===== src/rtl/ballot_console.sv =====
// rtl/ballot_console.sv - ballot input initiator: debounced panel buttons to one-hot voter bus and confirm strobe
// BALLOT_TIMEOUT_EN adds an armed-ballot lifetime and the timeout_flag port.
module ballot_console #(
  parameter int DEBOUNCE_CYCLES = 16,
  parameter int SETUP_CYCLES    = 2,
  parameter int STROBE_CYCLES   = 2,
  parameter int HOLD_CYCLES     = 2,
  parameter int TIMEOUT_CYCLES  = 1000
) (
  input  logic       clk,
  input  logic       rst,
  input  logic       ballot_issue,
  input  logic       ballot_cancel,
  input  logic [3:0] btn_cand,
  input  logic       btn_cast,
  output logic [3:0] voter,
  output logic       confirm,
  output logic       ready,
  output logic       armed,
  output logic [3:0] sel_led,
  output logic       vote_done,
  output logic [7:0] ballots_cast
`ifdef BALLOT_TIMEOUT_EN
  ,
  output logic       timeout_flag
`endif
);

  localparam int DB_EFF     = (DEBOUNCE_CYCLES < 1) ? 1 : DEBOUNCE_CYCLES;
  localparam int SETUP_EFF  = (SETUP_CYCLES < 1) ? 1 : SETUP_CYCLES;
  localparam int STROBE_EFF = (STROBE_CYCLES < 1) ? 1 : STROBE_CYCLES;
  localparam int HOLD_EFF   = (HOLD_CYCLES < 1) ? 1 : HOLD_CYCLES;
  localparam int TO_EFF     = (TIMEOUT_CYCLES < 1) ? 1 : TIMEOUT_CYCLES;

  localparam int TMAX_A  = (SETUP_EFF > STROBE_EFF) ? SETUP_EFF : STROBE_EFF;
  localparam int TMAX_B  = (TMAX_A > HOLD_EFF) ? TMAX_A : HOLD_EFF;
  localparam int CNT_MAX = (TMAX_B > TO_EFF) ? TMAX_B : TO_EFF;
  localparam int CW      = $clog2(CNT_MAX + 1);
  localparam int DW      = $clog2(DB_EFF + 1);

  localparam logic [DW-1:0] DB_LAST   = DW'(DB_EFF - 1);
  localparam logic [CW-1:0] SETUP_LD  = CW'(SETUP_EFF - 1);
  localparam logic [CW-1:0] STROBE_LD = CW'(STROBE_EFF - 1);
  localparam logic [CW-1:0] HOLD_LD   = CW'(HOLD_EFF - 1);
`ifdef BALLOT_TIMEOUT_EN
  localparam logic [CW-1:0] TO_LD     = CW'(TO_EFF - 1);
`endif

  typedef enum logic [2:0] {
    S_IDLE,
    S_ARMED,
    S_SETUP,
    S_STROBE,
    S_HOLD
  } state_t;

  // Bit 4 is the cast button, bits 3:0 the candidate buttons.
  logic [4:0]           sync1_q, sync2_q;
  logic [4:0]           level_q, level_d;
  logic [4:0][DW-1:0]   db_cnt_q, db_cnt_d;
  logic [4:0]           rise;
  logic [3:0]           cand_rise;
  logic                 cast_rise;
  logic                 cand_single;

  state_t               state_q;
  logic [CW-1:0]        cnt_q;
  logic [3:0]           sel_q;
  logic [3:0]           voter_q;
  logic                 confirm_q;
  logic                 ready_q;
  logic                 armed_q;
  logic                 vote_done_q;
  logic [7:0]           ballots_q;
`ifdef BALLOT_TIMEOUT_EN
  logic                 timeout_q;
`endif

  always_ff @(posedge clk or posedge rst) begin
    if (rst) begin
      sync1_q  <= '0;
      sync2_q  <= '0;
      level_q  <= '0;
      db_cnt_q <= '0;
    end else begin
      sync1_q  <= {btn_cast, btn_cand};
      sync2_q  <= sync1_q;
      level_q  <= level_d;
      db_cnt_q <= db_cnt_d;
    end
  end

  // Any sample agreeing with the accepted level restarts that button's count.
  always_comb begin
    level_d  = level_q;
    db_cnt_d = '0;
    for (int i = 0; i < 5; i++) begin
      if (sync2_q[i] != level_q[i]) begin
        if (db_cnt_q[i] == DB_LAST) begin
          level_d[i] = sync2_q[i];
        end else begin
          db_cnt_d[i] = db_cnt_q[i] + 1'b1;
        end
      end
    end
  end

  assign rise        = level_d & ~level_q;
  assign cand_rise   = rise[3:0];
  assign cast_rise   = rise[4];
  assign cand_single = (cand_rise != 4'd0) && ((cand_rise & (cand_rise - 4'd1)) == 4'd0);

  always_ff @(posedge clk or posedge rst) begin
    if (rst) begin
      state_q     <= S_IDLE;
      cnt_q       <= '0;
      sel_q       <= '0;
      voter_q     <= '0;
      confirm_q   <= 1'b0;
      ready_q     <= 1'b1;
      armed_q     <= 1'b0;
      vote_done_q <= 1'b0;
      ballots_q   <= '0;
`ifdef BALLOT_TIMEOUT_EN
      timeout_q   <= 1'b0;
`endif
    end else begin
      vote_done_q <= 1'b0;
`ifdef BALLOT_TIMEOUT_EN
      timeout_q   <= 1'b0;
`endif
      case (state_q)
        S_IDLE: begin
          if (ballot_issue) begin
            state_q <= S_ARMED;
            sel_q   <= '0;
            ready_q <= 1'b0;
            armed_q <= 1'b1;
`ifdef BALLOT_TIMEOUT_EN
            cnt_q   <= TO_LD;
`endif
          end
        end
        S_ARMED: begin
          if (ballot_cancel) begin
            state_q <= S_IDLE;
            sel_q   <= '0;
            ready_q <= 1'b1;
            armed_q <= 1'b0;
          end else if (cast_rise && (sel_q != 4'd0)) begin
            state_q <= S_SETUP;
            voter_q <= sel_q;
            cnt_q   <= SETUP_LD;
            armed_q <= 1'b0;
          end else begin
            if (cand_single) begin
              sel_q <= cand_rise;
            end
`ifdef BALLOT_TIMEOUT_EN
            if (cand_rise != 4'd0) begin
              cnt_q <= TO_LD;
            end else if (cnt_q == '0) begin
              state_q   <= S_IDLE;
              sel_q     <= '0;
              ready_q   <= 1'b1;
              armed_q   <= 1'b0;
              timeout_q <= 1'b1;
            end else begin
              cnt_q <= cnt_q - 1'b1;
            end
`endif
          end
        end
        S_SETUP: begin
          if (cnt_q == '0) begin
            state_q   <= S_STROBE;
            confirm_q <= 1'b1;
            cnt_q     <= STROBE_LD;
          end else begin
            cnt_q <= cnt_q - 1'b1;
          end
        end
        S_STROBE: begin
          if (cnt_q == '0) begin
            state_q   <= S_HOLD;
            confirm_q <= 1'b0;
            cnt_q     <= HOLD_LD;
          end else begin
            cnt_q <= cnt_q - 1'b1;
          end
        end
        S_HOLD: begin
          if (cnt_q == '0) begin
            state_q     <= S_IDLE;
            voter_q     <= '0;
            sel_q       <= '0;
            ready_q     <= 1'b1;
            vote_done_q <= 1'b1;
            if (ballots_q != 8'hFF) begin
              ballots_q <= ballots_q + 8'd1;
            end
          end else begin
            cnt_q <= cnt_q - 1'b1;
          end
        end
        default: begin
          state_q   <= S_IDLE;
          voter_q   <= '0;
          confirm_q <= 1'b0;
          sel_q     <= '0;
          ready_q   <= 1'b1;
          armed_q   <= 1'b0;
        end
      endcase
    end
  end

  assign voter        = voter_q;
  assign confirm      = confirm_q;
  assign ready        = ready_q;
  assign armed        = armed_q;
  assign sel_led      = sel_q;
  assign vote_done    = vote_done_q;
  assign ballots_cast = ballots_q;
`ifdef BALLOT_TIMEOUT_EN
  assign timeout_flag = timeout_q;
`endif

endmodule


===== config.mk =====
export PLATFORM = ihp-sg13g2
export DESIGN_NAME = ballot_console
export DESIGN_NICKNAME = d
export VERILOG_FILES = /design/src/rtl/ballot_console.sv
export SDC_FILE = /design/constraint.sdc
export NUM_CORES = 1
export LEC_CHECK = 0
export ABC_AREA = 1
export BUFFER_PORTS_ARGS = -buffer_cell sg13g2_buf_2
export CAP_MARGIN = 30
export CORE_ASPECT_RATIO = 0.9
export CORE_MARGIN = 20
export CORE_UTILIZATION = 40
export DETAILED_ROUTE_END_ITERATION = 16
export HOLD_SLACK_MARGIN = 0.15
export PLACE_DENSITY = 0.63
export SLEW_MARGIN = 20
export SYNTH_ARGS = -nofsm -noshare
export SYNTH_HDL_FRONTEND = slang
export SYNTH_SLANG_ARGS = --single-unit

===== constraint.sdc =====
create_clock -name clk -period 1.5 [get_ports clk]
set_input_delay 0 -clock clk [delete_from_list [all_inputs] [get_ports clk]]
set_output_delay 0 -clock clk [all_outputs]
set_load 0.005 [all_outputs]

===== ihp-sg13g2_excerpts/config.mk =====
# Some lines of ihp-sg13g2/config.mk
# A value set with ?= is a default, which the design's own settings replace.
export DONT_USE_CELLS += \
sg13g2_lgcp_1 \
sg13g2_sighold \
sg13g2_slgcp_1 \
sg13g2_dfrbp_2
export CORE_MARGIN ?= 17.5
export PLACE_DENSITY ?= 0.65
export MIN_ROUTING_LAYER    ?= Metal2
export MAX_ROUTING_LAYER    ?= Metal5

===== ihp-sg13g2_excerpts/tech.lef =====
# Some lines of ihp-sg13g2/lef/sg13g2_tech.lef
LAYER Metal2
  TYPE ROUTING ;
  DIRECTION VERTICAL ;
  PITCH 0.48 ;
  WIDTH 0.20 ;
END Metal2
LAYER Metal3
  TYPE ROUTING ;
  DIRECTION HORIZONTAL ;
  PITCH 0.42 ;
  WIDTH 0.20 ;
END Metal3
LAYER Metal4
  TYPE ROUTING ;
  DIRECTION VERTICAL ;
  PITCH 0.48 ;
  WIDTH 0.20 ;
END Metal4
LAYER Metal5
  TYPE ROUTING ;
  DIRECTION HORIZONTAL ;
  PITCH 0.42 ;
  WIDTH 0.20 ;
END Metal5
# Some lines of ihp-sg13g2/lef/sg13g2_stdcell.lef
SITE CoreSite
  CLASS CORE ;
  SIZE 0.48 BY 3.78 ;
END CoreSite

===== ihp-sg13g2_excerpts/setRC.tcl =====
# Some lines of ihp-sg13g2/setRC.tcl
# Resistance in kohm and capacitance in pF, per um of wire. Final timing uses extracted values instead.
set_layer_rc -layer Metal2 -resistance 2.53519E-03 -capacitance 1.69121E-04
set_layer_rc -layer Metal3 -resistance 1.54329E-03 -capacitance 1.82832E-04
set_layer_rc -layer Metal4 -resistance 6.31424E-04 -capacitance 1.66454E-04
set_layer_rc -layer Metal5 -resistance 6.84051E-04 -capacitance 8.57431E-05
set_wire_rc -signal -resistance 2.07259E-03 -capacitance 1.73072E-04
set_wire_rc -clock -resistance 2.48603E-03 -capacitance 1.44812E-04

===== ihp-sg13g2_excerpts/cells.lib =====
/* Excerpt of the cell library that the flow read, with its values unchanged. Cells: for some kinds
   of gate, the type with the most instances after synthesis of the first run. Some cells of the
   worst setup path after layout of the first run are included. Delay tables are given for some arcs
   of that path, cut to the rows and columns near its slews and loads. The other tables are samples,
   cut to their first index points. Other cells, attributes and tables are omitted. */
/* ihp-sg13g2/lib/sg13g2_stdcell_typ_1p20V_25C.lib */
library (sg13g2_stdcell_typ_1p20V_25C) {
  delay_model : table_lookup;
  capacitive_load_unit (1,pf);
  leakage_power_unit : "1pW";
  time_unit : "1ns";
  voltage_unit : "1V";
  input_threshold_pct_fall : 50;
  input_threshold_pct_rise : 50;
  nom_temperature : 25;
  nom_voltage : 1.2;
  output_threshold_pct_fall : 50;
  output_threshold_pct_rise : 50;
  slew_lower_threshold_pct_fall : 20;
  slew_lower_threshold_pct_rise : 20;
  slew_upper_threshold_pct_fall : 80;
  slew_upper_threshold_pct_rise : 80;
  operating_conditions (sg13g2_stdcell_typ_1p20V_25C) {
    process : 1;
    temperature : 25;
    voltage : 1.2;
  }
  power_lut_template (POWER_7x7ds1) {
    variable_1 : input_transition_time;
    variable_2 : total_output_net_capacitance;
  }
  lu_table_template (TIMING_DELAY_7x7ds1) {
    variable_1 : input_net_transition;
    variable_2 : total_output_net_capacitance;
  }
  power_lut_template (passive_POWER_7x1ds1) {
    variable_1 : input_transition_time;
  }
  cell (sg13g2_a21oi_1) {
    area : 9.072;
    cell_leakage_power : 114.477;
    pin (Y) {
      direction : "output";
      function : "!((A1*A2)+B1)";
    }
    pin (A1) {
      direction : "input";
      capacitance : 0.00301392;
      rise_capacitance : 0.00298592;
      fall_capacitance : 0.00304192;
    }
    pin (A2) {
      direction : "input";
      capacitance : 0.00304949;
      rise_capacitance : 0.00309582;
      fall_capacitance : 0.00300316;
    }
    pin (B1) {
      direction : "input";
      capacitance : 0.00287829;
      rise_capacitance : 0.0029488;
      fall_capacitance : 0.00280779;
    }
  }
  cell (sg13g2_buf_1) {
    area : 7.2576;
    pin (X) {
      direction : "output";
      function : "A";
      timing () {
        related_pin : "A";
        timing_sense : positive_unate;
        timing_type : combinational;
        cell_rise (TIMING_DELAY_7x7ds1) {
          index_1 ("0.0186, 0.0966, 0.174");
          index_2 ("0.001, 0.0234, 0.039");
          values ( \
            "0.0497009, 0.115315, 0.158891", \
            "0.0829743, 0.149228, 0.192875", \
            "0.103788, 0.170779, 0.214343" \
          );
        }
      }
    }
    pin (A) {
      direction : "input";
      capacitance : 0.00226339;
      rise_capacitance : 0.00229273;
      fall_capacitance : 0.00223405;
    }
  }
  cell (sg13g2_dfrbpq_1) {
    area : 48.9888;
    cell_leakage_power : 510.516;
    pin (Q) {
      direction : "output";
      function : "IQ";
      timing () {
        related_pin : "CLK";
        timing_sense : non_unate;
        timing_type : rising_edge;
        cell_rise (TIMING_DELAY_7x7ds1) {
          index_1 ("0.0186, 0.0966");
          index_2 ("0.001, 0.0234");
          values ( \
            "0.156312, 0.221556", \
            "0.193883, 0.259702" \
          );
        }
      }
    }
    pin (CLK) {
      direction : "input";
      capacitance : 0.00276968;
      rise_capacitance : 0.00296935;
      fall_capacitance : 0.00253673;
      internal_power () {
        rise_power (passive_POWER_7x1ds1) {
          index_1 ("0.0186, 0.0966");
          values ( \
            "0.0110468, 0.0106605" \
          );
        }
      }
    }
    pin (D) {
      direction : "input";
      capacitance : 0.00141962;
      rise_capacitance : 0.00140953;
      fall_capacitance : 0.00142972;
    }
    pin (RESET_B) {
      direction : "input";
      capacitance : 0.00508666;
      rise_capacitance : 0.00509659;
      fall_capacitance : 0.00507838;
    }
    ff (IQ,IQN) {
      clear : "RESET_B'";
      clocked_on : "CLK";
      next_state : "D";
    }
  }
  cell (sg13g2_inv_1) {
    area : 5.4432;
    cell_leakage_power : 63.0032;
    pin (Y) {
      direction : "output";
      function : "!(A)";
    }
    pin (A) {
      direction : "input";
      capacitance : 0.00286745;
      rise_capacitance : 0.0029192;
      fall_capacitance : 0.00281571;
    }
  }
  cell (sg13g2_nand2_1) {
    area : 7.2576;
    cell_leakage_power : 81.2456;
    pin (Y) {
      direction : "output";
      function : "!(A*B)";
      timing () {
        related_pin : "A";
        timing_sense : negative_unate;
        timing_type : combinational;
        cell_rise (TIMING_DELAY_7x7ds1) {
          index_1 ("0.0186, 0.0966, 0.174");
          index_2 ("0.001, 0.0234");
          values ( \
            "0.022718, 0.0868603", \
            "0.0437056, 0.129513", \
            "0.0541793, 0.163308" \
          );
        }
      }
      timing () {
        related_pin : "B";
        timing_sense : negative_unate;
        timing_type : combinational;
        cell_fall (TIMING_DELAY_7x7ds1) {
          index_1 ("0.0186, 0.0966, 0.174");
          index_2 ("0.001, 0.0234");
          values ( \
            "0.0350609, 0.128175", \
            "0.0596944, 0.16506", \
            "0.0739712, 0.196359" \
          );
        }
      }
      internal_power () {
        related_pin : "B";
        rise_power (POWER_7x7ds1) {
          index_1 ("0.0186, 0.0966");
          index_2 ("0.001, 0.0234");
          values ( \
            "0.00191815, 0.00206323", \
            "0.00176814, 0.00192937" \
          );
        }
      }
    }
    pin (A) {
      direction : "input";
      capacitance : 0.00288593;
      rise_capacitance : 0.00292764;
      fall_capacitance : 0.00284422;
    }
    pin (B) {
      direction : "input";
      capacitance : 0.00297812;
      rise_capacitance : 0.00309603;
      fall_capacitance : 0.0028602;
    }
  }
  cell (sg13g2_nor2_1) {
    area : 7.2576;
    cell_leakage_power : 82.9235;
    pin (Y) {
      direction : "output";
      function : "!(A+B)";
      timing () {
        related_pin : "B";
        timing_sense : negative_unate;
        timing_type : combinational;
        cell_fall (TIMING_DELAY_7x7ds1) {
          index_1 ("0.0186, 0.0966, 0.174");
          index_2 ("0.001, 0.0234");
          values ( \
            "0.0219387, 0.0737406", \
            "0.0431965, 0.119781", \
            "0.0545436, 0.154157" \
          );
        }
      }
    }
    pin (A) {
      direction : "input";
      capacitance : 0.00304068;
      rise_capacitance : 0.00301218;
      fall_capacitance : 0.00306918;
    }
    pin (B) {
      direction : "input";
      capacitance : 0.00291906;
      rise_capacitance : 0.00299277;
      fall_capacitance : 0.00284534;
    }
  }
  cell (sg13g2_nor2b_1) {
    area : 9.072;
    pin (Y) {
      direction : "output";
      function : "!(A+!B_N)";
      timing () {
        related_pin : "A";
        timing_sense : negative_unate;
        timing_type : combinational;
        cell_rise (TIMING_DELAY_7x7ds1) {
          index_1 ("0.0186, 0.0966");
          index_2 ("0.001, 0.0234, 0.039");
          values ( \
            "0.035322, 0.168088, 0.258256", \
            "0.0582541, 0.20336, 0.293643" \
          );
        }
      }
    }
    pin (A) {
      direction : "input";
      capacitance : 0.00292348;
      rise_capacitance : 0.00299738;
      fall_capacitance : 0.00284958;
    }
    pin (B_N) {
      direction : "input";
      capacitance : 0.00226593;
      rise_capacitance : 0.00229613;
      fall_capacitance : 0.00223574;
    }
  }
  cell (sg13g2_nor3_2) {
    area : 16.3296;
    pin (Y) {
      direction : "output";
      function : "!(A+B+C)";
      timing () {
        related_pin : "C";
        timing_sense : negative_unate;
        timing_type : combinational;
        cell_rise (TIMING_DELAY_7x7ds1) {
          index_1 ("0.0186, 0.0966, 0.174");
          index_2 ("0.001, 0.0468, 0.078");
          values ( \
            "0.0462979, 0.253526, 0.390759", \
            "0.0695274, 0.282839, 0.420789", \
            "0.0837911, 0.313448, 0.451341" \
          );
        }
      }
    }
    pin (A) {
      direction : "input";
      capacitance : 0.00575969;
      rise_capacitance : 0.00569391;
      fall_capacitance : 0.00582547;
    }
    pin (B) {
      direction : "input";
      capacitance : 0.0057518;
      rise_capacitance : 0.00575015;
      fall_capacitance : 0.00575344;
    }
    pin (C) {
      direction : "input";
      capacitance : 0.00557185;
      rise_capacitance : 0.00574315;
      fall_capacitance : 0.00540054;
    }
  }
}

* Use of the excerpt's cells after synthesis of the first run
** Instances and area
- nand2_1 :: count 78, total area 566.1 um^2
- dfrbpq_1 :: count 73, total area 3576.2 um^2
- inv_1 :: count 48, total area 261.3 um^2
- nor2_1 :: count 47, total area 341.1 um^2
- a21oi_1 :: count 22, total area 199.6 um^2
- nor2b_1 :: count 9, total area 81.6 um^2
- nor3_2 :: count 1, total area 16.3 um^2
- types not in the excerpt (14) :: count 88, total area 943.5 um^2
- all cells :: count 366, total area 5985.7 um^2

* Worst setup path after layout of the first run, arc by arc
With extracted wires. A load is pins plus wire; the timer also models wire resistance, so a delay can differ from the table's value at that load.
** Launch
- Path type :: register -> register
- Launch clock arrival :: 0.3212 ns
** Arcs
- dfrbpq_1 :: arc CLK -> Q, transitions rise -> rise, input wire delay 0.0000 ns, input transition 0.0316 ns, output load 0.0128 pF, cell delay 0.1969 ns, arrival at the output 0.5182 ns
- nand2_1 :: arc B -> Y, transitions rise -> fall, input wire delay 0.0002 ns, input transition 0.0608 ns, output load 0.0068 pF, cell delay 0.0741 ns, arrival at the output 0.5924 ns
- nor2b_1 :: arc A -> Y, transitions fall -> rise, input wire delay 0.0001 ns, input transition 0.0524 ns, output load 0.0151 pF, cell delay 0.1321 ns, arrival at the output 0.7246 ns
- nand3_1 :: arc B -> Y, transitions rise -> fall, input wire delay 0.0002 ns, input transition 0.1417 ns, output load 0.0098 pF, cell delay 0.1488 ns, arrival at the output 0.8736 ns
- nor3_2 :: arc C -> Y, transitions fall -> rise, input wire delay 0.0001 ns, input transition 0.1116 ns, output load 0.0107 pF, cell delay 0.1181 ns, arrival at the output 0.9918 ns
- buf_1 :: arc A -> X, transitions rise -> rise, input wire delay 0.0001 ns, input transition 0.1113 ns, output load 0.0091 pF, cell delay 0.1110 ns, arrival at the output 1.1029 ns
- nor2_1 :: arc B -> Y, transitions rise -> fall, input wire delay 0.0001 ns, input transition 0.0481 ns, output load 0.0076 pF, cell delay 0.0481 ns, arrival at the output 1.1511 ns
- nor2_1 :: arc B -> Y, transitions fall -> rise, input wire delay 0.0001 ns, input transition 0.0483 ns, output load 0.0128 pF, cell delay 0.1166 ns, arrival at the output 1.2677 ns
- nand2_1 :: arc B -> Y, transitions rise -> fall, input wire delay 0.0001 ns, input transition 0.1230 ns, output load 0.0077 pF, cell delay 0.0978 ns, arrival at the output 1.3656 ns
- nor2b_1 :: arc A -> Y, transitions fall -> rise, input wire delay 0.0000 ns, input transition 0.0642 ns, output load 0.0098 pF, cell delay 0.1034 ns, arrival at the output 1.4690 ns
- nand2_1 :: arc A -> Y, transitions rise -> fall, input wire delay 0.0001 ns, input transition 0.1013 ns, output load 0.0035 pF, cell delay 0.0662 ns, arrival at the output 1.5353 ns
- nand2_1 :: arc A -> Y, transitions fall -> rise, input wire delay 0.0000 ns, input transition 0.0463 ns, output load 0.0060 pF, cell delay 0.0461 ns, arrival at the output 1.5815 ns
** End of the path
- Arrival time :: 1.5815 ns
- Data required time :: 1.7020 ns
- Path slack :: 0.1205 ns

==> results.tsv, run 1 <==
metric	value	unit
clock tree sinks	73	
Setup WS post-layout	120	ps
most common cell after layout, fill and taps aside	nand2_1	
vias per cell	5.60	
post-route ant nets	0	
slew at the pin closest to its max-slew limit	251	ps
number of global-route vias before repair	2613	
root buf cell	buf_4	
FILL cells	821	
Initial Util	42.4	%
Yosys top cell by area	dfrbpq_1	
initial antenna violation count	0	
number of synthesized register bits	73	
GR Overflow Total	0	
Core Footprint	0.0141	mm2
crit path time final	1380	ps
die area	0.0264	mm2
share of layout cells above drive strength 1	13.3	%
# DRC	0	
fin nets	463	
pwr dens	571	mW/mm2
failing checks	fanout limit	
die height	156	um
gr usage total	4.85	%
PnR Total Power	4.07	mW
first-pass GRT wire length	14700	um
fmax	0.725	GHz
commonest non-fill, non-tap cells in the layout	nand2_1, dfrbpq_1, inv_1	
max-slew violations	0	
port bufs	28	
outcome	finished, violations left	
CTS tree	done	
CTS clk-pin slew, worst paths	30	ps
Die W	169	um
kind of end point of the critical path	flop	
pre-CTS setup slack	73.5	ps
Post-Synthesis Cells	366	
HP Class	reg -> reg	
Vias	2572	
Setup TNS Final	0	ps
share of the synthesized area in the top cell type	59.7	%
Setup Skew	5.87	ps
CTS HTree Levels	4	
P_leak	472	nW
max-fanout violation count	1	
Syn Nets	375	
pin count of the biggest net entering global routing	17	
RePlAce Congestion	0.492	
synth top area cells	dfrbpq_1, nand2_1, nor2_1	
number of diodes	0	
n_taps	0	
Max-cap violations	0	
Routed WL	8890	um
Ys Warns	1	
IO Count	29	
required time of the critical path	1700	ps
crit start category	flop	
post-synthesis sequential area ratio	59.7	%
Critical Path AT	1580	ps
CTS Buffer Depth	2	
Fin. Hold Viols	0	
type of the worst setup path	reg -> reg	
worst-skew pair later-pin latency	330	ps
VDD IR-drop max	2.82	mV
slew margin rel.	90.0	%
wire per inst	19.4	um
Post-synth top flop	dfrbpq_1	
syn_area_per_cell	16.4	um2
Inserted Clock Buffers	17	
first drt pass iteration count	4	
setup violators final	0	
Max FO, Critical Path	4	
Final Util	50.5	%
Final Cycle Share	92.0	%
Area growth syn-to-layout	18.9	%
DR iter-0 viols	99	
Site Rows	29	
DP HPWL	6610	um
Yosys cell types	21	
mapped cell area	0.00599	mm2
==> synth_stat cells, types with 2 or more instances <==
library cell,number
a21oi_1,22
a21oi_2,2
dfrbpq_1,73
inv_1,48
nand2_1,78
nand2_2,4
nand2b_1,6
nand3_1,14
nand4_1,6
nor2_1,47
nor2_2,2
nor2b_1,9
nor3_1,18
o21ai_1,14
xnor2_1,12
xor2_1,6
==> logic make-up after synthesis <==
| logic type | share of synthesized area [%] |
|---|---|
| DFF | 59.7 |
| xor gates and xnor gates | 4.36 |
| buffers and inverters | 4.52 |
| and+or+nand+nor | 24.9 |
| AOI/OAI and AO/OA | 6.15 |
| muxes | 0.303 |
==> final cells by class <==
type	count	area, um2	share of cell area [%]
clock inverters	7	38.1	0.535
clock buffers	17	392	5.51
multi-input cells	244	2150	30.2
flip-flops and latches	73	3580	50.3
inverters	48	261	3.67
repair buffers	70	702	9.87
==> power breakdown <==
part	switching (mW)	internal, mW
combinational	0.0498	0.0454
sequential	0.0122	2.63
clock	0.510	0.815
==> path summary, 6_finish.rpt <==
path / start / to / slack [ps] / cells after the start
max: db_cnt_q[20]$_DFF_PP0_ / state_q[2]$_DFFE_PP0P_ / 120 / 11
max in group asynchronous: rst / sync1_q[4]$_DFF_PP0_ / 590 / 5
min: sync1_q[4]$_DFF_PP0_ / sync2_q[4]$_DFF_PP0_ / 190 / 0
min in group asynchronous: rst / sync1_q[1]$_DFF_PP0_ / 400 / 3
min reg2reg: sync1_q[4]$_DFF_PP0_ / sync2_q[4]$_DFF_PP0_ / 190 / 0
max reg2reg: db_cnt_q[20]$_DFF_PP0_ / state_q[2]$_DFFE_PP0P_ / 120 / 11
==> flip-flops by register name, summed over array words and instances, names as in the netlist <==
signal / count
sel_led: 4
ready: 1
sync1_q: 5
confirm: 1
cnt_q: 10
db_cnt_q: 25
state_q: 3
ballots_cast: 8
voter: 4
armed: 1
sync2_q: 5
vote_done: 1
level_q: 5
==> stage by stage <==
stage	cells	cell area (um2)	hold WS, ps
detailed placement	414	6410	91.3
finish	459	7120	190
floorplan	366	5990	32.2
global route	459	7120	195
CTS	451	7050	192
global placement	414	6410	91.6
==> repair_timing <==
item,4_1_cts,5_1_grt
gates resized for setup,0,2
setup buffers,0,8
hold buffers,13,0
endpoints found under the hold margin,23,0
setup endpoints to repair,0,20
==> critical path, cell delays in order (launching register included) <==
cell,delay (ps)
dfrbpq_1,200
nand2_1,70
nor2b_1,130
nand3_1,150
nor3_2,120
buf_1,110
nor2_1,50
nor2_1,120
nand2_1,100
nor2b_1,100
nand2_1,70
nand2_1,50
==> routing by layer <==
metal	up-vias	track usage (%)	wire (um)
Metal1	1399	-	-
Metal2	1133	10.8	4310
Metal3	40	8.79	4420
Metal4	0	0	165
Metal5	-	0	0
No activity file was read; power rests on OpenSTA's default activity.
==> inputs of run 2 (changes only) <==
Settings changed: PLACE_DENSITY 0.63 to unset.
==> results.tsv, run 2 (synthesis results as in run 1) <==
metric	value	unit
pre-CTS setup slack	7.34	ps
setup violators final	0	
Vias	2563	
Setup TNS Final	0	ps
most common cell after layout, fill and taps aside	nand2_1	
WHS	193	ps
max-fanout violation count	1	
number of global-route vias before repair	2616	
CTS HTree Levels	4	
failing checks	fanout limit	
first drt pass iteration count	4	
crit start category	flop	
Final Util	51.1	%
worst-skew pair later-pin latency	330	ps
Initial Util	42.4	%
slew at the pin closest to its max-slew limit	231	ps
HP Class	reg -> reg	
initial antenna violation count	0	
wire per inst	19.2	um
Setup Skew	6.04	ps
Max-cap violations	0	
GR Overflow Total	0	
RePlAce Congestion	0.485	
DP Area	0.00641	mm2
CTS Buffer Depth	2	
CTS tree	done	
port bufs	28	
Fin. Hold Viols	0	
max-slew violations	0	
type of the worst setup path	reg -> reg	
Routed WL	9000	um
Max FO, Critical Path	6	
fmax	0.727	GHz
first-pass GRT wire length	14700	um
FILL cells	798	
Inserted Clock Buffers	17	
P_leak	472	nW
gr usage total	4.87	%
max reg flops	25	
clock tree sinks	73	
DP HPWL	6550	um
fin nets	472	
Site Rows	29	
area of the multi-input gates	0.00216	mm2
die height	156	um
Core Footprint	0.0141	mm2
VDD IR-drop max	8.45	mV
Biggest register	db_cnt_q	
n_taps	0	
number of diodes	0	
crit path time final	1380	ps
required time of the critical path	1720	ps
Setup WS post-layout	124	ps
pin count of the biggest net entering global routing	17	
Area growth syn-to-layout	20.3	%
Final Cycle Share	91.7	%
# DRC	0	
pwr dens	565	mW/mm2
Critical Path AT	1590	ps
die area	0.0264	mm2
IO Count	29	
vias per cell	5.48	
slew margin rel.	90.8	%
outcome	finished, violations left	
Die W	169	um
share of layout cells above drive strength 1	14.1	%
Final Cell Area	0.00720	mm2
kind of end point of the critical path	flop	
root buf cell	buf_4	
CTS clk-pin slew, worst paths	30	ps
commonest non-fill, non-tap cells in the layout	nand2_1, dfrbpq_1, inv_1	
FF+latch area	0.00358	mm2
DR iter-0 viols	112	
post-route ant nets	0	
==> run 2: cell types whose count changed in the layout (fill, tap and decap cells not counted), sizes merged <==
cell	previous run	this run
buf	74	83
==> run 2: routing by layer <==
layer | wire length, um | global-route usage, % | vias up | share of wire, %
Metal2 | 4790 | 11.9 | 1120 | 53
Metal3 | 4090 | 8.05 | 22 | 45
Metal1 | - | - | 1421 | -
Metal4 | 108 | 0 | 0 | 1.2
Metal5 | 0 | 0 | - | 0
==> run 2: timing repair <==
action,CTS,global route
pin swaps,0,6
resized for setup,1,8
hold buffers,13,0
endpoints found under the setup margin,7,24
setup buffers,0,15
endpoints found under the hold margin,22,0
==> run 2: worst max-delay path, stage by stage, from the launching register on <==
cell,delay [ps]
dfrbpq_2,200
nor2_2,90
nand4_1,160
nor3_2,140
nand4_1,130
buf_2,140
buf_1,90
a21oi_2,120
nand2_2,100
nand2_1,60
nand2_1,40
==> run 2: final cells by class <==
cell class              instances  area share, %
clock inverters                 7          0.529
multi-input cells             244           30.0
clock buffers                  17           5.44
repair buffers                 79           10.7
inverters                      48           3.63
flip-flops and latches         73           49.7
==> run 2: through the flow <==
stage | total power [mW] | instances
after floorplan | 2.72 | 366
after global placement | 2.74 | 416
after detailed placement | 2.75 | 416
after CTS | 4.10 | 453
after global routing | 4.19 | 468
final | 4.07 | 468
==> run 2: worst paths after layout <==
kind,start,end,slack (ps),depth (start not counted)
max in group asynchronous,rst,cnt_q[7]$_DFFE_PP0P_,650,5
min in group asynchronous,rst,sync2_q[2]$_DFF_PP0_,350,3
worst max-delay path,cnt_q[1]$_DFFE_PP0P_,sel_led[0]$_DFFE_PP0P_,120,10
worst min-delay path,sync1_q[2]$_DFF_PP0_,sync2_q[2]$_DFF_PP0_,190,0
worst min register to register,sync1_q[2]$_DFF_PP0_,sync2_q[2]$_DFF_PP0_,190,0
worst max register to register,cnt_q[1]$_DFFE_PP0P_,sel_led[0]$_DFFE_PP0P_,120,10
==> run 2: power by group <==
part,internal [mW],switching [mW]
Combinational,0.0466,0.0502
Clock,0.816,0.510
Sequential,2.63,0.0128
Total,3.50,0.573
